<file path="config.mk">
export PLATFORM = asap7
export DESIGN_NAME = fnv_hasher_flat
export DESIGN_NICKNAME = d
export VERILOG_FILES = /design/src/rtl/fnv_pkg.sv /design/src/rtl/fnv_hasher_if.sv /design/src/rtl/fnv_prime_mul.sv /design/src/rtl/fnv_hasher.sv /design/src/flat_wrapper.sv
export SDC_FILE = /design/constraint.sdc
export NUM_CORES = 1
export LEC_CHECK = 0
export ABC_AREA = 1
export BUFFER_PORTS_ARGS = -buffer_cell BUFx2_ASAP7_75t_R
export CAP_MARGIN = 30
export CORE_MARGIN = 1
export CORE_UTILIZATION = 43
export CORNER = BC
export CTS_CLUSTER_DIAMETER = 50
export DETAILED_ROUTE_END_ITERATION = 12
export GPL_TIMING_DRIVEN = 0
export SLEW_MARGIN = 30
export SYNTH_ARGS = -nofsm -noshare
export SYNTH_HDL_FRONTEND = slang
export SYNTH_SLANG_ARGS = --single-unit
</file>
<file path="constraint.sdc">
# times in ps, capacitances in fF
create_clock -name clk -period 659 [get_ports clk]
set_clock_uncertainty 10 [all_clocks]
set_input_delay 65.9 -clock clk [delete_from_list [all_inputs] [get_ports clk]]
set_output_delay 65.9 -clock clk [all_outputs]
set_load 2 [all_outputs]
</file>
<file path="src/rtl/fnv_pkg.sv">
// Shared constants, types and helpers for the FNV hash engine.
package fnv_pkg;

  localparam logic [31:0] FNV32_OFFSET = 32'h811C_9DC5;
  localparam logic [31:0] FNV32_PRIME  = 32'h0100_0193;
  localparam logic [63:0] FNV64_OFFSET = 64'hCBF2_9CE4_8422_2325;
  localparam logic [63:0] FNV64_PRIME  = 64'h0000_0100_0000_01B3;

  typedef enum logic {FNV1, FNV1A} fnv_variant_e;

  typedef enum logic [1:0] {IDLE, MUL, DONE} fnv_state_e;

  // Constants come back zero-extended to 64 bits; callers slice to their width.
  function automatic logic [63:0] fnv_offset(input int w);
    return (w == 64) ? FNV64_OFFSET : {32'h0, FNV32_OFFSET};
  endfunction

  function automatic logic [63:0] fnv_prime(input int w);
    return (w == 64) ? FNV64_PRIME : {32'h0, FNV32_PRIME};
  endfunction

endpackage

</file>
<file path="src/rtl/fnv_hasher_if.sv">
// Byte-stream input and digest output handshake of the FNV engine.
// Carries out_fold only when FNV_XOR_FOLD_EN is defined.
interface fnv_hasher_if #(
  parameter int HASH_W = 32,
  parameter int CNT_W  = 16
);
  logic              in_valid;
  logic              in_ready;
  logic [7:0]        in_data;
  logic              in_last;
  logic              out_valid;
  logic              out_ready;
  logic [HASH_W-1:0] out_hash;
  logic [CNT_W-1:0]  out_count;
  logic              busy;
`ifdef FNV_XOR_FOLD_EN
  logic [HASH_W/2-1:0] out_fold;

  modport master (
    output in_valid, in_data, in_last, out_ready,
    input  in_ready, out_valid, out_hash, out_count, busy, out_fold
  );
  modport slave (
    input  in_valid, in_data, in_last, out_ready,
    output in_ready, out_valid, out_hash, out_count, busy, out_fold
  );
`else
  modport master (
    output in_valid, in_data, in_last, out_ready,
    input  in_ready, out_valid, out_hash, out_count, busy
  );
  modport slave (
    input  in_valid, in_data, in_last, out_ready,
    output in_ready, out_valid, out_hash, out_count, busy
  );
`endif
endinterface

</file>
<file path="src/rtl/fnv_prime_mul.sv">
// Iterative modular multiply by the FNV prime, one prime byte per cycle.
// done is high during the last step; product is the finished value then.
module fnv_prime_mul
  import fnv_pkg::*;
#(
  parameter int HASH_W = 32
) (
  input  logic              clk,
  input  logic              reset,
  input  logic              start,
  input  logic [HASH_W-1:0] x,
  output logic              done,
  output logic [HASH_W-1:0] product
);

  localparam int S   = HASH_W / 8;
  localparam int K_W = $clog2(S);
  localparam logic [63:0]       PRIME64 = fnv_prime(HASH_W);
  localparam logic [HASH_W-1:0] PRIME   = PRIME64[HASH_W-1:0];

  logic              run;
  logic [K_W-1:0]    k;
  logic [HASH_W-1:0] x_r;
  logic [HASH_W-1:0] acc;
  logic [HASH_W-1:0] part;
  logic [HASH_W-1:0] acc_next;
  logic [7:0]        prime_byte;

  // Partial product of x with prime byte k, placed at byte offset k.
  always_comb begin
    prime_byte = PRIME[{k, 3'b000} +: 8];
    part       = (x_r * {{(HASH_W-8){1'b0}}, prime_byte}) << {k, 3'b000};
    acc_next   = acc + part;
  end

  assign done    = run && (k == K_W'(S - 1));
  assign product = acc_next;

  always_ff @(posedge clk) begin
    if (reset) begin
      run <= 1'b0;
      k   <= '0;
      x_r <= '0;
      acc <= '0;
    end else if (start) begin
      run <= 1'b1;
      k   <= '0;
      x_r <= x;
      acc <= '0;
    end else if (run) begin
      acc <= acc_next;
      k   <= k + K_W'(1);
      if (done) run <= 1'b0;
    end
  end

endmodule

</file>
<file path="src/rtl/fnv_hasher.sv">
// Stream-fed FNV-1/FNV-1a engine, 32 or 64 bit, with held digest handshake.
// Optional out_fold XOR-folded digest when FNV_XOR_FOLD_EN is defined.
//
//   state | meaning
//   IDLE  | ready for a byte, hash holds running value
//   MUL   | prime multiply in progress (S cycles), input stalled
//   DONE  | digest held on out_hash/out_count until out_ready
module fnv_hasher
  import fnv_pkg::*;
#(
  parameter int HASH_W  = 32,
  parameter int VARIANT = 1,
  parameter int CNT_W   = 16
) (
  input logic         clk,
  input logic         reset,
  fnv_hasher_if.slave bus
);

  if (!(HASH_W == 32 || HASH_W == 64)) begin : g_bad_width
    $error("fnv_hasher: HASH_W must be 32 or 64");
  end

  localparam logic [63:0]       OFFSET64 = fnv_offset(HASH_W);
  localparam logic [HASH_W-1:0] OFFSET   = OFFSET64[HASH_W-1:0];
  localparam bit                IS_1A    = (VARIANT == int'(FNV1A));

  fnv_state_e        state, state_n;
  logic [HASH_W-1:0] hash;
  logic [CNT_W-1:0]  count;
  logic [7:0]        byte_r;
  logic              last_r;
  logic              in_ready;
  logic              out_valid;
  logic              accept;
  logic              mul_done;
  logic [HASH_W-1:0] mul_x;
  logic [HASH_W-1:0] mul_p;
  logic [HASH_W-1:0] result;

  assign accept = bus.in_valid && in_ready;
  assign mul_x  = IS_1A ? (hash ^ HASH_W'(bus.in_data)) : hash;
  assign result = IS_1A ? mul_p : (mul_p ^ HASH_W'(byte_r));

  fnv_prime_mul #(.HASH_W(HASH_W)) u_mul (
    .clk     (clk),
    .reset   (reset),
    .start   (accept),
    .x       (mul_x),
    .done    (mul_done),
    .product (mul_p)
  );

  always_comb begin
    state_n   = state;
    in_ready  = 1'b0;
    out_valid = 1'b0;
    case (state)
      IDLE: begin
        in_ready = 1'b1;
        if (bus.in_valid) state_n = MUL;
      end
      MUL: begin
        if (mul_done) state_n = last_r ? DONE : IDLE;
      end
      DONE: begin
        out_valid = 1'b1;
        if (bus.out_ready) state_n = IDLE;
      end
      default: state_n = IDLE;
    endcase
  end

  always_ff @(posedge clk) begin
    if (reset) begin
      state  <= IDLE;
      hash   <= OFFSET;
      count  <= '0;
      byte_r <= '0;
      last_r <= 1'b0;
    end else begin
      state <= state_n;
      if (accept) begin
        byte_r <= bus.in_data;
        last_r <= bus.in_last;
        if (!(&count)) count <= count + CNT_W'(1);
      end
      if (state == MUL && mul_done) hash <= result;
      if (state == DONE && bus.out_ready) begin
        hash  <= OFFSET;
        count <= '0;
      end
    end
  end

  assign bus.in_ready  = in_ready;
  assign bus.out_valid = out_valid;
  assign bus.out_hash  = hash;
  assign bus.out_count = count;
  assign bus.busy      = (state != IDLE);
`ifdef FNV_XOR_FOLD_EN
  assign bus.out_fold  = hash[HASH_W-1:HASH_W/2] ^ hash[HASH_W/2-1:0];
`endif

endmodule

</file>
<file path="src/flat_wrapper.sv">
// flat-port wrapper written by rule: the top's interface ports become plain ports
module fnv_hasher_flat import fnv_pkg::*;
#(
  parameter int HASH_W  = 32,
  parameter int VARIANT = 1,
  parameter int CNT_W   = 16
)
  (clk, reset, bus_in_valid, bus_in_data, bus_in_last, bus_out_ready, bus_in_ready, bus_out_valid, bus_out_hash, bus_out_count, bus_busy);
  fnv_hasher_if #(.HASH_W(HASH_W), .CNT_W(CNT_W)) bus_i ();
  input logic clk;
  input logic reset;
  input wire logic [$bits(bus_i.in_valid)-1:0] bus_in_valid;
  input wire logic [$bits(bus_i.in_data)-1:0] bus_in_data;
  input wire logic [$bits(bus_i.in_last)-1:0] bus_in_last;
  input wire logic [$bits(bus_i.out_ready)-1:0] bus_out_ready;
  output wire logic [$bits(bus_i.in_ready)-1:0] bus_in_ready;
  output wire logic [$bits(bus_i.out_valid)-1:0] bus_out_valid;
  output wire logic [$bits(bus_i.out_hash)-1:0] bus_out_hash;
  output wire logic [$bits(bus_i.out_count)-1:0] bus_out_count;
  output wire logic [$bits(bus_i.busy)-1:0] bus_busy;
  assign bus_i.in_valid = bus_in_valid;
  assign bus_i.in_data = bus_in_data;
  assign bus_i.in_last = bus_in_last;
  assign bus_i.out_ready = bus_out_ready;
  assign bus_in_ready = bus_i.in_ready;
  assign bus_out_valid = bus_i.out_valid;
  assign bus_out_hash = bus_i.out_hash;
  assign bus_out_count = bus_i.out_count;
  assign bus_busy = bus_i.busy;
  fnv_hasher #(.HASH_W(HASH_W), .VARIANT(VARIANT), .CNT_W(CNT_W)) u_core (.clk(clk), .reset(reset), .bus(bus_i));
endmodule
</file>
# After elaboration in Yosys (flattened, before gate mapping)
# Index checks and enable logic that the tools add are counted.
[op_classes]
mul = 1
mux = 10
n_eq_ne = 6
addsub = 3
n_shift = 2
n_bitwise = 2
magnitude_cmp = 0
n_reduce_logical = 11
div_mod_pow = 0
[op_table]
columns = ["operator", "count"]
rows = [
  ["$add A32 B32 Y32", 1],
  ["$mul A32 B8 Y32", 1],
  ["$shiftx A32 B6 Y8 const A", 1],
  ["$shl A32 B5 Y32", 1],
  ["$xor A32 B8 Y32", 1],
  ["$add A16 B1 Y16 const B", 1],
  ["$reduce_and A16 Y1", 1],
  ["$mux W2", 4],
  ["$pmux W2 S3", 1],
  ["$mux W1", 5],
  ["$eq A2 B2 Y1 const B", 2],
  ["$logic_and A1 B1 Y1", 4],
  ["$ne A2 B2 Y1 const B", 2],
  ["$reduce_or A2 Y1", 2],
  ["$reduce_and A3 Y1", 1],
  ["$add A2 B1 Y2 const B", 1],
  ["$eq A2 B1 Y1 const B", 1],
  ["$logic_not A2 Y1", 1],
  ["$ne A2 B1 Y1 const B", 1],
  ["$reduce_and A2 Y1", 1],
  ["$reduce_bool A2 Y1", 1],
  ["$not A1 Y1", 1],
]
[totals]
ramBits = 0
latch_bits = 0
mem_bits_ro = 0
n_memories = 0
word_cells = 43
in_bits = 13
regBits = 118

# Logic depth before layout (Yosys ltp)
# Gate-level depths: netlist (run 1).
[depth]
word_depth = 5
mapped_depth = 35

# Hierarchy
# From an unflattened synthesis (run 1), not the netlist that was laid out.
[hier_totals]
hier_cells = 1755
hier_area_um2 = 194.483
[by_module_without_submodules]
columns = ["mod", "area_per_inst_um2", "cells_each", "n_inst"]
rows = [
  ["fnv_prime_mul", 156.021, 1434, 1],
  ["fnv_hasher", 38.462, 321, 1],
]

# Worst setup path after synthesis (run 1)
# Ideal clock, no wire load.
[synth_timing]
kind = "register to register"
startpoint = "register u_core.u_mul.k[1]"
endpoint = "register u_core.u_mul.acc[31]"
setup_time_ps = 14.8
path_buffers = 3
path_stages_with_launch = 33
path_slack_ps = -55.6
synth_period_minus_slack_ps = 714.6
arrival_ps = 689.8
cell_sequence = "DFFHQNx1 NAND2x2 BUFx3 BUFx2 BUFx2 NOR2x1 AO21x1 OA21x2 XOR2x2 FAx1 INVx1 NAND2x1 OAI21x1 OAI21x1 AOI21x1 OAI21x1 AOI21x1 AOI21x1 INVx1 AO21x1 FAx1 INVx1 AOI22x1 NAND2x1 XOR2x2 INVx1 NAND2x1 NOR2x1 NAND2x1 AOI21x1 OAI21x1 NAND2x1 AOI21x1"
[synth_via]
elab_chain_cells = 4
[synth_lines]
columns = ["element", "line", "source"]
rows = [
  ["start: declaration", "fnv_prime_mul.sv:22", "logic [K_W-1:0] k;"],
  ["start signal: assignment", "fnv_prime_mul.sv:52", "k <= k + K_W'(1);"],
  ["$shiftx A32 B6 Y8", "fnv_prime_mul.sv:31", "prime_byte = PRIME[{k, 3'b000} +: 8];"],
  ["$mul A32 B8 Y32", "fnv_prime_mul.sv:32", "part = (x_r * {{(HASH_W-8){1'b0}}, prime_byte}) << {k, 3'b000};"],
  ["$shl A32 B5 Y32 (*)", "fnv_prime_mul.sv:32", ""],
  ["$add A32 B32 Y32 (*)", "fnv_prime_mul.sv:33", "acc_next = acc + part;"],
  ["end signal: assignment", "fnv_prime_mul.sv:51", "acc <= acc_next;"],
  ["end: declaration", "fnv_prime_mul.sv:24", "logic [HASH_W-1:0] acc;"],
]
# Mark *: on every way between the ends. The rest lies on a longest branch, timed or not.
# A chain may end at the register's enable or synchronous reset.

# Final worst setup path (run 1)
[layout_timing]
startpoint = "register u_core.u_mul.k[0]"
endpoint = "register u_core.hash[31] (netlist: u_core.bus.out_hash[31])"
[layout_via]
elab_chain_cells = 4
[layout_lines]
columns = ["element", "line", "source"]
rows = [
  ["$shiftx A32 B6 Y8", "fnv_prime_mul.sv:31", ""],
  ["$mul A32 B8 Y32", "fnv_prime_mul.sv:32", ""],
  ["$shl A32 B5 Y32", "fnv_prime_mul.sv:32", ""],
  ["$add A32 B32 Y32", "fnv_prime_mul.sv:33", ""],
  ["end signal: assignment", "fnv_hasher.sv:88", "if (state == MUL && mul_done) hash <= result;"],
  ["end: declaration", "fnv_hasher.sv:29", "logic [HASH_W-1:0] hash;"],
]
# Several ways; a longest one is shown, not always the timed one.

==> results_tabular.tex, run 1 <==
\begin{tabular}{lr}
\hline
Metric & Value \\
\hline
\multicolumn{2}{l}{\textbf{Power and ir drop}} \\
Switching power & 0.5255 mW \\
Pint & 0.8092 mW \\
Switching power share of the total & 39.37\% \\
Clock network power share & 28.9\% \\
Proportion of power drawn by flip-flops and latches & 22.1\% \\
Pwr/cell area & 6404 nW/um\^{}2 \\
Total power & 1.335 mW \\
Combinational Power Share & 49.0\% \\
Leakage power total & 147.9 nW \\
Worst-case vdd ir drop & 3512 uV \\
\multicolumn{2}{l}{\textbf{Synth}} \\
Dominant combinational cell family by area after synthesis & compound AO/OA/AOI/OAI gates \\
Complex-gate fraction of the synthesized area & 29.19\% \\
Seq cells post-synth & 118 \\
Syn\_nets & 1720 \\
Synthesized-area fraction occupied by xor and xnor cells & 10.38\% \\
Simple-gate portion of the synthesized area & 25.26\% \\
Seq/Total Area, Yosys & 18.52\% \\
Synthesized netlist cell count & 1653 \\
Count of yosys warnings during synthesis & 1 \\
Total standard cell area after synthesis & 185.8 um\^{}2 \\
Number of distinct standard cells referenced by the synthesized netlist & 39 \\
Synthesized area per cell & 0.1124 um\^{}2 \\
Adder and majority cell fraction of the synthesized area & 6.356\% \\
\multicolumn{2}{l}{\textbf{Floorplanning}} \\
Vertical die dimension & 22.79 um \\
Core footprint & 425.5 um\^{}2 \\
Total die area & 519.2 um\^{}2 \\
Effective utilization at floorplan & 43.67\% \\
Die Width & 22.79 um \\
Number of core rows & 76 \\
Number of primary I/O pins & 64 \\
\multicolumn{2}{l}{\textbf{Critical path}} \\
Count of buffering cells on the critical path with inverters included & 10 \\
Number of cell instances on the worst register-to-register path & 32 \\
Worst Setup End Kind & register \\
Highest fanout seen on the critical path & 10 \\
Critical register-to-register path endpoint & u\_core.bus.out\_hash[31]\$\_SDFFE\_PP1P\_ \\
Logic depth of the worst path, buffers included & 32 \\
Endpoint of the most critical setup path & u\_core.bus.out\_hash[31]\$\_SDFFE\_PP1P\_ \\
Required time at the worst-slack endpoint & 701 ps \\
Crit-path most repeated cell & BUFx6f\_ASAP7\_75t\_R \\
Delay of the slowest cell on the worst path & 47 ps \\
CP Launch Type & register \\
Crit path arrival time & 682 ps \\
Critical path start-end classification & register to register \\
CP Launch Point & u\_core.u\_mul.k[0]\$\_SDFFE\_PP0P\_ \\
Kind of cell adding the most delay to the critical path & compound AO/OA/AOI/OAI gates \\
Setup slack of the worst register-to-register path & 19 ps \\
Startpoint of the worst-slack reg-to-reg timing path & u\_core.u\_mul.k[0]\$\_SDFFE\_PP0P\_ \\
Cell type of the slowest stage on the worst timing path & DFFHQNx2\_ASAP7\_75t\_R \\
\multicolumn{2}{l}{\textbf{Outcome}} \\
Result of the run & completed \\
\multicolumn{2}{l}{\textbf{STA}} \\
Final Slew Violations & 0 \\
Endpoints failing hold & 0 \\
Setup tns final & 0 ps \\
Rel. slew slack & 78.52\% \\
\# setup viols final & 0 \\
Achievable clock frequency & 1.563 GHz \\
Slew at the pin closest to its max-slew limit & 68.75 ps \\
Worst hold slack across all endpoints & 14.00 ps \\
Time the worst path needs with I/O delays and setup & 639.8 ps \\
Final period utilization & 97.09\% \\
\multicolumn{2}{l}{\textbf{Global route}} \\
Global-route wire length before repair & 6645 um \\
Global routing usage summed across all routing layers & 10.44\% \\
Number of global-route vias before repair & 12.68k \\
Pin count of the biggest net entering global routing & 17 \\
Gr ovfl total & 0 \\
\multicolumn{2}{l}{\textbf{Clock tree}} \\
TritonCTS clock tree & built \\
Number of levels the H-tree was split into & 4 \\
CTS sink count & 118 \\
Clock transition at path regs & 12 ps \\
Clock Root Buffer & BUFx4\_ASAP7\_75t\_R \\
Number of buffers added by the clock tree synthesis step & 17 \\
Clock Latency Late Sink & 66 ps \\
Maximum clock insertion buffer count & 2 \\
\multicolumn{2}{l}{\textbf{Final layout}} \\
Layout cell share with drive strength beyond 1 & 31.41\% \\
Commonest cells after routing, fill and taps aside & INVx1\_ASAP7\_75t\_R (292), NOR2x1\_ASAP7\_75t\_R (150), AOI21x1\_ASAP7\_75t\_R (148) \\
Area growth from synthesis to layout & 12.18\% \\
Number of antenna diodes & 0 \\
Leading cell type in the layout, fill and taps excluded & INVx1\_ASAP7\_75t\_R \\
Post-layout net count & 1859 \\
Post-route core utilization & 48.99\% \\
\multicolumn{2}{l}{\textbf{Routing}} \\
Via-per-instance ratio & 7.098 \\
Count of antenna-violating nets left after detailed routing & 0 \\
Wire length per cell & 2.251 um \\
Vias after detailed routing & 13.89k \\
Number of DRC markers after the initial detailed-route iteration & 168 \\
Number of iterations in the first detailed-routing pass & 3 \\
Routed wire length & 4406 um \\
DR DRC count & 0 \\
\multicolumn{2}{l}{\textbf{Run}} \\
Max\_cap viols & 0 \\
\multicolumn{2}{l}{\textbf{Place}} \\
Final Wtd Congestion & 0.6083 \\
Count of port buffers added during placement & 63 \\
Half-perimeter wire length after detailed placement & 3646 um \\
\multicolumn{2}{l}{\textbf{Worst hold path}} \\
Min-delay worst type & primary input to register \\
\hline
\end{tabular}
-- layer usage --
metal,GRT usage [%],wire length (um),up-vias
M3,20.50,2106,615
M5,2.430,107,0
M4,2.250,312,89
M2,25.67,1880,7787
M1,-,-,5399
M7,0,0,-
M6,0,0,0
-- registers in the layout, indices dropped and copies added (netlist names) --
register,cells
u_core.state,2
u_core.u_mul.x_r,32
u_core.u_mul.run,1
u_core.u_mul.k,2
u_core.last_r,1
u_core.u_mul.acc,32
u_core.bus.out_hash,32
u_core.bus.out_count,16
-- through the flow --
step	area, um^2	setup WS, ps	std cells
2_1_floorplan	186.4	-9.889	1653
6_report	208.4	19.16	1957
3_3_place_gp	195.4	-68.43	1868
3_5_place_dp	195.4	-71.39	1868
5_1_grt	208.4	-2.494	1957
4_1_cts	204.1	0.8886	1920
-- power by group through the flow --
stage / combinational (mW) / clock [mW] / sequential, mW
after floorplan: 0.547 / 0 / 0.302
after global placement: 0.603 / 0 / 0.303
after detailed placement: 0.604 / 0 / 0.303
after CTS: 0.622 / 0.391 / 0.295
after global routing: 0.679 / 0.401 / 0.296
final: 0.654 / 0.385 / 0.295
-- area by class of cell --
| class | instances | area (um^2) |
|---|---|---|
| flip-flops and latches | 118 | 34.44 |
| fillers | 2274 | 217.1 |
| multi-input cells | 1160 | 133.2 |
| well taps | 152 | 4.432 |
| clock buffers | 24 | 5.497 |
| repair buffers | 120 | 9.856 |
| plain buffers | 69 | 6.255 |
| inverters | 306 | 13.75 |
| clock inverters | 8 | 1.006 |
-- cell families (layout without fill, tap and decap cells) --
group / count (synthesis) / after routing
flip-flops: 118 / 118
AND/OR/NAND/NOR: 484 / 484
XOR/XNOR: 120 / 120
adder cells (fa/ha/maj): 60 / 60
AO/OA/AOI/OAI: 496 / 496
buffers and inverters: 375 / 527
-- worst reg2reg max path: cells and delay by family (launching register included) --
kind | cells | stage delay (ps)
buffers and inverters | 10 | 159
adder cells (fa/ha/maj) | 3 | 100
AO/OA/AOI/OAI | 9 | 160
flip-flops | 1 | 47
XOR/XNOR | 2 | 50
AND/OR/NAND/NOR | 8 | 100
-- what timing repair did --
action                     CTS  global route
hold buffers                 1             0
pin swaps                   17            45
hold endpoints to repair     1             0
setup endpoints to repair   10             2
gates cloned                 0             1
setup buffers               19            36
resized for setup           11            24
-- Yosys cell counts (all sizes together) --
| cell | instances | area share (%) |
|---|---|---|
| NAND2 | 108 | 5.2 |
| NOR2 | 166 | 7.9 |
| BUF | 69 | 3.0 |
| OA21 | 51 | 2.8 |
| DFFHQN | 118 | 19 |
| AOI21 | 148 | 9.3 |
| MAJ | 6 | 0.42 |
| XNOR2 | 19 | 1.6 |
| OAI21 | 118 | 7.4 |
| FA | 54 | 5.9 |
| XOR2 | 101 | 8.7 |
| AOI211 | 3 | 0.28 |
| OR3 | 1 | 0.047 |
| AND2 | 122 | 5.7 |
| AO21 | 135 | 6.4 |
| INV | 306 | 7.3 |
| AOI221 | 3 | 0.33 |
| AO221 | 4 | 0.31 |
| NOR3 | 15 | 1.4 |
| AND3 | 28 | 1.3 |
| OR4 | 3 | 0.16 |
| OR5 | 2 | 0.13 |
| NAND3 | 34 | 3.1 |
| AOI22 | 1 | 0.078 |
| AO22 | 33 | 2.3 |
| OR2 | 5 | 0.24 |
-- worst min path at each step --
| stage | startpoint | endpoint | slack, ps | cells past startpoint |
|---|---|---|---|---|
| 2_1_floorplan | u_core.bus.out_count[14]$_SDFFE_PP0P_ | u_core.bus.out_count[14]$_SDFFE_PP0P_ | 29 | 1 |
| 3_3_place_gp | u_core.bus.out_count[14]$_SDFFE_PP0P_ | u_core.bus.out_count[14]$_SDFFE_PP0P_ | 30 | 1 |
| 3_5_place_dp | u_core.bus.out_count[14]$_SDFFE_PP0P_ | u_core.bus.out_count[14]$_SDFFE_PP0P_ | 31 | 1 |
| 4_1_cts | bus_in_last | u_core.last_r$_SDFFE_PP0P_ | 7 | 3 |
| 5_1_grt | bus_in_last | u_core.last_r$_SDFFE_PP0P_ | 8 | 3 |
| 6_report | bus_in_last | u_core.last_r$_SDFFE_PP0P_ | 14 | 3 |
(Power assumes the default switching activity.)
==> inputs of run 2 (changes only) <==
- ABC_AREA: 1 -> default
==> run 2 against run 1 <==
Against the previous run:
- the run now ends with setup timing unresolved
- maximum frequency shrank 9.9%
- sequential cell count unchanged
- design area down 7.5%
- sequential share of layout area up 1.3 points
- count of clock-buffer cells in the layout up 4
- final cell count is 11% lower
- critical path depth down 1
- die area down 8.8%
- worst hold slack worse by 2.4 ps
==> results_tabular.tex, run 2 <==
\begin{tabular}{lr}
\hline
Metric & Value \\
\hline
\multicolumn{2}{l}{\textbf{Outcome}} \\
Result of the run & finished with violations (was completed) \\
Failing checks & setup timing \\
\multicolumn{2}{l}{\textbf{Global route}} \\
Global routing usage summed across all routing layers & 11.01\% (was 10.44\%) \\
Gr ovfl total & 0 (unchanged) \\
Number of global-route vias before repair & 11.62k (was 12.68k) \\
Pin count of the biggest net entering global routing & 17 (unchanged) \\
Global-route wire length before repair & 6503 um (was 6645 um) \\
\multicolumn{2}{l}{\textbf{Critical path}} \\
Count of buffering cells on the critical path with inverters included & 6 (was 10) \\
Required time at the worst-slack endpoint & 702 ps (was 701 ps) \\
Critical path start-end classification & register to register (unchanged) \\
Cell type of the slowest stage on the worst timing path & FAx1\_ASAP7\_75t\_R (was DFFHQNx2\_ASAP7\_75t\_R) \\
CP Launch Type & register (unchanged) \\
Number of cell instances on the worst register-to-register path & 31 (was 32) \\
Crit-path most repeated cell & XNOR2x2\_ASAP7\_75t\_R (was BUFx6f\_ASAP7\_75t\_R) \\
Worst Setup End Kind & register (unchanged) \\
Delay of the slowest cell on the worst path & 59 ps (was 47 ps) \\
Crit path arrival time & 753 ps (was 682 ps) \\
Logic depth of the worst path, buffers included & 31 (was 32) \\
Critical register-to-register path endpoint & u\_core.bus.out\_hash[31]\$\_SDFFE\_PP1P\_ (unchanged) \\
Setup slack of the worst register-to-register path & -51 ps (was 19 ps) \\
Kind of cell adding the most delay to the critical path & compound AO/OA/AOI/OAI gates (unchanged) \\
Highest fanout seen on the critical path & 7 (was 10) \\
Startpoint of the worst-slack reg-to-reg timing path & u\_core.u\_mul.k[0]\$\_SDFFE\_PP0P\_ (unchanged) \\
\multicolumn{2}{l}{\textbf{STA}} \\
Endpoints failing hold & 0 (unchanged) \\
Time the worst path needs with I/O delays and setup & 709.8 ps (was 639.8 ps) \\
Final Slew Violations & 0 (unchanged) \\
Final period utilization & 107.7\% (was 97.09\%) \\
Achievable clock frequency & 1.409 GHz (was 1.563 GHz) \\
Slew at the pin closest to its max-slew limit & 83.59 ps (was 68.75 ps) \\
Setup tns final & -88.82 ps (was 0 ps) \\
\# setup viols final & 5 (was 0) \\
Setup repair after global routing missed its margin & yes \\
Final worst setup slack & -50.82 ps (was 19.16 ps) \\
Rel. slew slack & 73.88\% (was 78.52\%) \\
\multicolumn{2}{l}{\textbf{Routing}} \\
Vias after detailed routing & 13.25k (was 13.89k) \\
Number of DRC markers after the initial detailed-route iteration & 313 (was 168) \\
DR DRC count & 0 (unchanged) \\
Count of antenna-violating nets left after detailed routing & 0 (unchanged) \\
Via-per-instance ratio & 7.582 (was 7.098) \\
Number of iterations in the first detailed-routing pass & 4 (was 3) \\
Routed wire length & 4375 um (was 4406 um) \\
Wire length per cell & 2.503 um (was 2.251 um) \\
\multicolumn{2}{l}{\textbf{Final layout}} \\
Post-route core utilization & 50.29\% (was 48.99\%) \\
Number of antenna diodes & 0 (unchanged) \\
Number of fillers in the final layout & 2116 (was 2274) \\
Layout cell share with drive strength beyond 1 & 47.69\% (was 31.41\%) \\
Area growth from synthesis to layout & 14.70\% (was 12.18\%) \\
Post-layout net count & 1659 (was 1859) \\
Area of the multi-input gates & 118.5 um\^{}2 (was 133.2 um\^{}2) \\
Sequential standard cell area & 34.41 um\^{}2 (was 34.44 um\^{}2) \\
Leading cell type in the layout, fill and taps excluded & INVx1\_ASAP7\_75t\_R (unchanged) \\
Commonest cells after routing, fill and taps aside & INVx1\_ASAP7\_75t\_R (177), BUFx2\_ASAP7\_75t\_R (135), DFFHQNx1\_ASAP7\_75t\_R (118) (was INVx1\_ASAP7\_75t\_R (292), NOR2x1\_ASAP7\_75t\_R (150), AOI21x1\_ASAP7\_75t\_R (148)) \\
\multicolumn{2}{l}{\textbf{Place}} \\
Count of port buffers added during placement & 62 (was 63) \\
Post-place setup slack & -136.2 ps (was -71.39 ps) \\
Final Wtd Congestion & 0.5849 (was 0.6083) \\
Half-perimeter wire length after detailed placement & 3438 um (was 3646 um) \\
\multicolumn{2}{l}{\textbf{Synth}} \\
Most used flip-flop cell after synthesis & DFFHQNx1\_ASAP7\_75t\_R (unchanged) \\
Dominant cell by count in the synthesized netlist & INVx1\_ASAP7\_75t\_R (unchanged) \\
Synthesized netlist cell count & 1430 (was 1653) \\
Synthesized area per cell & 0.1175 um\^{}2 (was 0.1124 um\^{}2) \\
Ranking of synthesized cells by instance count & INVx1\_ASAP7\_75t\_R (181), DFFHQNx1\_ASAP7\_75t\_R (118), NAND2x1\_ASAP7\_75t\_R (117), BUFx2\_ASAP7\_75t\_R (92), AND3x1\_ASAP7\_75t\_R (87) (was INVx1\_ASAP7\_75t\_R (297), NOR2x1\_ASAP7\_75t\_R (162), AOI21x1\_ASAP7\_75t\_R (148), AO21x1\_ASAP7\_75t\_R (135), AND2x2\_ASAP7\_75t\_R (122)) \\
Cell type contributing the most total cell area after synthesis & DFFHQNx1\_ASAP7\_75t\_R (unchanged) \\
Seq cells post-synth & 118 (unchanged) \\
Seq/Total Area, Yosys & 20.48\% (was 18.52\%) \\
Count of yosys warnings during synthesis & 1 (unchanged) \\
Proportion of synthesized flip-flops having asynchronous set or reset & 0\% (unchanged) \\
Area contributors post-synth & DFFHQNx1\_ASAP7\_75t\_R (20\%), XOR2x2\_ASAP7\_75t\_R (7.2\%), XNOR2x2\_ASAP7\_75t\_R (6.6\%) (was DFFHQNx1\_ASAP7\_75t\_R (19\%), AOI21x1\_ASAP7\_75t\_R (9.3\%), XOR2x2\_ASAP7\_75t\_R (8.5\%)) \\
Syn\_nets & 1497 (was 1720) \\
Number of distinct standard cells referenced by the synthesized netlist & 41 (was 39) \\
Synth top area share & 20.48\% (was 18.52\%) \\
Total standard cell area after synthesis & 168.0 um\^{}2 (was 185.8 um\^{}2) \\
\multicolumn{2}{l}{\textbf{Power and ir drop}} \\
Total power & 1.843 mW (was 1.335 mW) \\
Pwr/cell area & 9563 nW/um\^{}2 (was 6404 nW/um\^{}2) \\
Worst-case vdd ir drop & 2613 uV (was 3512 uV) \\
Clock network power share & 19.9\% (was 28.9\%) \\
Switching power share of the total & 38.45\% (was 39.37\%) \\
Pint & 1.134 mW (was 0.8092 mW) \\
Combinational Power Share & 63.4\% (was 49.0\%) \\
Proportion of power drawn by flip-flops and latches & 16.7\% (was 22.1\%) \\
Switching power & 0.7085 mW (was 0.5255 mW) \\
Leakage power total & 149.9 nW (was 147.9 nW) \\
\multicolumn{2}{l}{\textbf{Worst hold path}} \\
Min-delay worst type & primary input to register (unchanged) \\
Beginning of the worst hold path & reset (was bus\_in\_last) \\
Terminating pin of the worst hold path & u\_core.state[1]\$\_SDFFE\_PP0P\_ (was u\_core.last\_r\$\_SDFFE\_PP0P\_) \\
Min-Delay Path Depth & 2 (was 3) \\
\multicolumn{2}{l}{\textbf{Clock tree}} \\
Clock transition at path regs & 11 ps (was 12 ps) \\
CTS sink count & 118 (unchanged) \\
Number of levels the H-tree was split into & 4 (unchanged) \\
Maximum clock insertion buffer count & 2 (unchanged) \\
TritonCTS clock tree & built (unchanged) \\
Clock Root Buffer & BUFx4\_ASAP7\_75t\_R (unchanged) \\
Number of buffers added by the clock tree synthesis step & 17 (unchanged) \\
Clock Latency Late Sink & 63 ps (was 66 ps) \\
\multicolumn{2}{l}{\textbf{Floorplanning}} \\
Number of core rows & 72 (was 76) \\
Total die area & 473.8 um\^{}2 (was 519.2 um\^{}2) \\
Die Width & 21.77 um (was 22.79 um) \\
Effective utilization at floorplan & 43.85\% (was 43.67\%) \\
Core footprint & 383.2 um\^{}2 (was 425.5 um\^{}2) \\
Number of primary I/O pins & 64 (unchanged) \\
Vertical die dimension & 21.77 um (was 22.79 um) \\
\multicolumn{2}{l}{\textbf{Run}} \\
Max\_cap viols & 0 (unchanged) \\
\hline
\end{tabular}
run 2: power by group through the flow:
stage | logic (mW) | clock network [mW] | registers, mW
2_1_floorplan | 0.947 | 0 | 0.315
3_3_place_gp | 1.07 | 0 | 0.316
3_5_place_dp | 1.07 | 0 | 0.317
4_1_cts | 1.12 | 0.368 | 0.309
5_1_grt | 1.21 | 0.377 | 0.310
6_report | 1.17 | 0.367 | 0.309
run 2: metal layers:
metal | GRT usage (%) | wire length, um | vias to the layer above
M1 | - | - | 4940
M2 | 27.59 | 1801 | 7584
M3 | 22.09 | 2133 | 655
M4 | 1.687 | 360 | 74
M5 | 1.989 | 80 | 0
M6 | 0 | 0 | 0
M7 | 0 | 0 | -
run 2: cell type report:
| type | instances | share of cell area (%) |
|---|---|---|
| flip-flops and latches | 118 | 17.86 |
| clock buffers | 28 | 2.981 |
| well taps | 144 | 2.179 |
| repair buffers | 148 | 6.280 |
| inverters | 181 | 4.176 |
| multi-input cells | 1030 | 61.48 |
| clock inverters | 3 | 0.1135 |
| plain buffers | 96 | 4.933 |
run 2: worst register-to-register path, delay by kind of cell, from the launching register on:
family | cells | stage delay (ps)
adders and majority gates | 4 | 126
AOI/OAI and AO/OA | 9 | 171
xor gates and xnor gates | 6 | 170
buffers and inverters | 6 | 87
DFF | 1 | 42
and+or+nand+nor | 6 | 94
run 2: stage by stage:
step / area [um^2] / hold WS, ps / cells
global route: 192.7 / 8.165 / 1748
floorplan: 169.4 / 30.12 / 1430
CTS: 189.8 / 7.431 / 1722
global placement: 178.1 / 32.04 / 1636
detailed placement: 178.1 / 32.21 / 1636
finish: 192.7 / 11.56 / 1748
run 2: kinds of logic (layout without fill, tap and decap cells):
logic type                 after synthesis  in the layout  share of synthesized area, %
AOI/OAI and AO/OA                      303            303                         20.12
xor gates and xnor gates               150            150                         14.37
adders and majority gates               99             99                         10.08
buffers and inverters                  282            456                         9.381
DFF                                    118            118                         20.48
and+or+nand+nor                        478            478                         25.57
run 2: worst max-delay path by stage:
stage / from / endpoint / slack, ps
finish: u_core.u_mul.k[0]$_SDFFE_PP0P_ / u_core.bus.out_hash[31]$_SDFFE_PP1P_ / -51
global route: u_core.u_mul.k[1]$_SDFFE_PP0P_ / u_core.bus.out_hash[31]$_SDFFE_PP1P_ / -71
CTS: u_core.u_mul.k[0]$_SDFFE_PP0P_ / u_core.bus.out_hash[31]$_SDFFE_PP1P_ / -61
detailed placement: u_core.u_mul.k[1]$_SDFFE_PP0P_ / u_core.bus.out_hash[31]$_SDFFE_PP1P_ / -136
global placement: u_core.u_mul.k[1]$_SDFFE_PP0P_ / u_core.bus.out_hash[31]$_SDFFE_PP1P_ / -133
floorplan: u_core.u_mul.k[0]$_SDFFE_PP0P_ / u_core.bus.out_hash[31]$_SDFFE_PP1P_ / -71
run 2: repair_timing:
item	4_1_cts	5_1_grt
pin swaps	32	52
endpoints found under the hold margin	0	0
setup buffers	56	30
endpoints found under the setup margin	35	16
hold buffers	0	0
resized for setup	35	22
==> inputs of run 3 (changes only) <==
- CORE_UTILIZATION: 43 -> 45
- PLACE_DENSITY: default -> 0.66
==> run 3 against run 2 <==
Against the previous run:
- final cell count grew 1.1%
- design area is 1.2% higher
- register-to-register slack better by 7 ps
- maximum frequency grew 0.98%
- the run still ends with setup timing unresolved
- die area decreased by 4.0%
- non-clock buffer count grew 20
- total power up 0.21%
- highest routed layer unchanged
==> results_tabular.tex, run 3 (synthesis gave the netlist of run 2 again) <==
\begin{tabular}{lr}
\hline
Metric & Value \\
\hline
\multicolumn{2}{l}{\textbf{Outcome}} \\
Result of the run & finished with violations (unchanged) \\
Failing checks & setup timing (unchanged) \\
\multicolumn{2}{l}{\textbf{Final layout}} \\
Commonest cells after routing, fill and taps aside & INVx1\_ASAP7\_75t\_R (176), BUFx2\_ASAP7\_75t\_R (131), DFFHQNx1\_ASAP7\_75t\_R (118) (was INVx1\_ASAP7\_75t\_R (177), BUFx2\_ASAP7\_75t\_R (135), DFFHQNx1\_ASAP7\_75t\_R (118)) \\
Sequential standard cell area & 34.41 um\^{}2 (unchanged) \\
Layout cell share with drive strength beyond 1 & 48.34\% (was 47.69\%) \\
Leading cell type in the layout, fill and taps excluded & INVx1\_ASAP7\_75t\_R (unchanged) \\
Area growth from synthesis to layout & 16.12\% (was 14.70\%) \\
Cell area after layout & 195.1 um\^{}2 (was 192.7 um\^{}2) \\
Number of fillers in the final layout & 1954 (was 2116) \\
Area of the multi-input gates & 118.7 um\^{}2 (was 118.5 um\^{}2) \\
Post-layout net count & 1680 (was 1659) \\
Number of antenna diodes & 0 (unchanged) \\
\multicolumn{2}{l}{\textbf{Floorplanning}} \\
Die Width & 21.32 um (was 21.77 um) \\
Number of primary I/O pins & 64 (unchanged) \\
Core footprint & 369.6 um\^{}2 (was 383.2 um\^{}2) \\
Vertical die dimension & 21.32 um (was 21.77 um) \\
Number of core rows & 71 (was 72) \\
Total die area & 454.6 um\^{}2 (was 473.8 um\^{}2) \\
Effective utilization at floorplan & 45.46\% (was 43.85\%) \\
\multicolumn{2}{l}{\textbf{Critical path}} \\
Highest fanout seen on the critical path & 10 (was 7) \\
Delay of the slowest cell on the worst path & 42 ps (was 59 ps) \\
Crit path arrival time & 747 ps (was 753 ps) \\
Kind of cell adding the most delay to the critical path & adder cells (was compound AO/OA/AOI/OAI gates) \\
Count of buffering cells on the critical path with inverters included & 8 (was 6) \\
Worst Setup End Kind & register (unchanged) \\
Required time at the worst-slack endpoint & 703 ps (was 702 ps) \\
Cell type of the slowest stage on the worst timing path & DFFHQNx1\_ASAP7\_75t\_R (was FAx1\_ASAP7\_75t\_R) \\
Critical path start-end classification & register to register (unchanged) \\
CP Launch Type & register (unchanged) \\
Crit-path most repeated cell & XNOR2x2\_ASAP7\_75t\_R (unchanged) \\
\multicolumn{2}{l}{\textbf{STA}} \\
Final Slew Violations & 0 (unchanged) \\
Rel. slew slack & 67.52\% (was 73.88\%) \\
Endpoints failing hold & 0 (unchanged) \\
Achievable clock frequency & 1.423 GHz (was 1.409 GHz) \\
Time the worst path needs with I/O delays and setup & 702.9 ps (was 709.8 ps) \\
\# setup viols final & 2 (was 5) \\
Setup repair after global routing missed its margin & yes (unchanged) \\
Final worst setup slack & -43.93 ps (was -50.82 ps) \\
Final period utilization & 106.7\% (was 107.7\%) \\
Slew at the pin closest to its max-slew limit & 103.9 ps (was 83.59 ps) \\
\multicolumn{2}{l}{\textbf{Global route}} \\
Global routing usage summed across all routing layers & 11.44\% (was 11.01\%) \\
Gr ovfl total & 0 (unchanged) \\
Global-route wire length before repair & 6521 um (was 6503 um) \\
Number of global-route vias before repair & 11.87k (was 11.62k) \\
Pin count of the biggest net entering global routing & 17 (unchanged) \\
\multicolumn{2}{l}{\textbf{Clock tree}} \\
CTS sink count & 118 (unchanged) \\
Number of buffers added by the clock tree synthesis step & 17 (unchanged) \\
Clock Root Buffer & BUFx4\_ASAP7\_75t\_R (unchanged) \\
Number of levels the H-tree was split into & 4 (unchanged) \\
Clock Latency Late Sink & 64 ps (was 63 ps) \\
Maximum clock insertion buffer count & 2 (unchanged) \\
Clock transition at path regs & 11 ps (about the same) \\
TritonCTS clock tree & built (unchanged) \\
Total of hold buffers inserted after clock tree synthesis & 0 (unchanged) \\
\multicolumn{2}{l}{\textbf{Place}} \\
Count of port buffers added during placement & 62 (unchanged) \\
Half-perimeter wire length after detailed placement & 3335 um (was 3438 um) \\
Final Wtd Congestion & 0.6037 (was 0.5849) \\
Placed standard-cell area & 178.0 um\^{}2 (was 178.1 um\^{}2) \\
\multicolumn{2}{l}{\textbf{Routing}} \\
Via-per-instance ratio & 7.627 (was 7.582) \\
Number of DRC markers after the initial detailed-route iteration & 280 (was 313) \\
Count of antenna-violating nets left after detailed routing & 0 (unchanged) \\
Wire length per cell & 2.481 um (was 2.503 um) \\
Routed wire length & 4386 um (was 4375 um) \\
DR DRC count & 0 (unchanged) \\
Vias after detailed routing & 13.48k (was 13.25k) \\
Number of iterations in the first detailed-routing pass & 4 (unchanged) \\
\multicolumn{2}{l}{\textbf{Power and ir drop}} \\
Leakage power total & 154.0 nW (was 149.9 nW) \\
Total power & 1.847 mW (was 1.843 mW) \\
Worst-case vdd ir drop & 2589 uV (was 2613 uV) \\
Pwr/cell area & 9466 nW/um\^{}2 (was 9563 nW/um\^{}2) \\
\multicolumn{2}{l}{\textbf{Run}} \\
Max\_cap viols & 0 (unchanged) \\
\multicolumn{2}{l}{\textbf{Worst hold path}} \\
Min-delay worst type & primary input to register (unchanged) \\
\hline
\end{tabular}
[run 3: where the power goes]
| group | switching, mW | internal (mW) |
|---|---|---|
| sequential | 0.0164 | 0.292 |
| clock | 0.129 | 0.238 |
| combinational | 0.565 | 0.606 |
| total | 0.710 | 1.14 |
[run 3: layout make-up]
| class | count | share of cell area (%) |
|---|---|---|
| clock buffers | 26 | 2.818 |
| flip-flops and latches | 118 | 17.64 |
| inverters | 181 | 4.126 |
| multi-input cells | 1031 | 60.82 |
| clock inverters | 6 | 0.2691 |
| well taps | 142 | 2.123 |
| plain buffers | 94 | 4.910 |
| repair buffers | 170 | 7.294 |
[run 3: repair_timing]
item | 4_1_cts | 5_1_grt
setup buffers | 76 | 30
pin swaps | 62 | 51
endpoints found under the setup margin | 35 | 15
cloned | 1 | 2
resized for setup | 47 | 15
[run 3: final timing paths]
path	start	end	slack, ps	depth (start not counted)
worst min register to register	u_core.u_mul.acc[28]$_SDFFE_PP0P_	u_core.u_mul.acc[28]$_SDFFE_PP0P_	33	1
worst min-delay path	reset	u_core.state[1]$_SDFFE_PP0P_	11	2
worst max register to register	u_core.u_mul.k[0]$_SDFFE_PP0P_	u_core.bus.out_hash[31]$_SDFFE_PP1P_	-44	33
worst max-delay path	u_core.u_mul.k[0]$_SDFFE_PP0P_	u_core.bus.out_hash[31]$_SDFFE_PP1P_	-44	33
[run 3: per-layer routing]
metal  wire length, um  track usage [%]
M7                   0                0
M6                   0                0
M5                  80            1.989
M4                 481            2.448
M2                1650            27.70
M3                2174            23.32
[run 3: through the flow]
stage / setup TNS (ps) / util, % / cells / setup WS [ps] / hold WS [ps]
floorplan: -203.8 / - / 1430 / -71.44 / 30.12
global placement: -1560 / 48.17 / 1634 / -139.4 / 31.94
detailed placement: -1678 / 48.17 / 1634 / -139.4 / 31.89
CTS: -76.88 / 51.96 / 1741 / -53.40 / 7.635
global route: -111.6 / 52.79 / 1768 / -63.02 / 7.646
finish: -68.26 / 52.79 / 1768 / -43.93 / 10.86
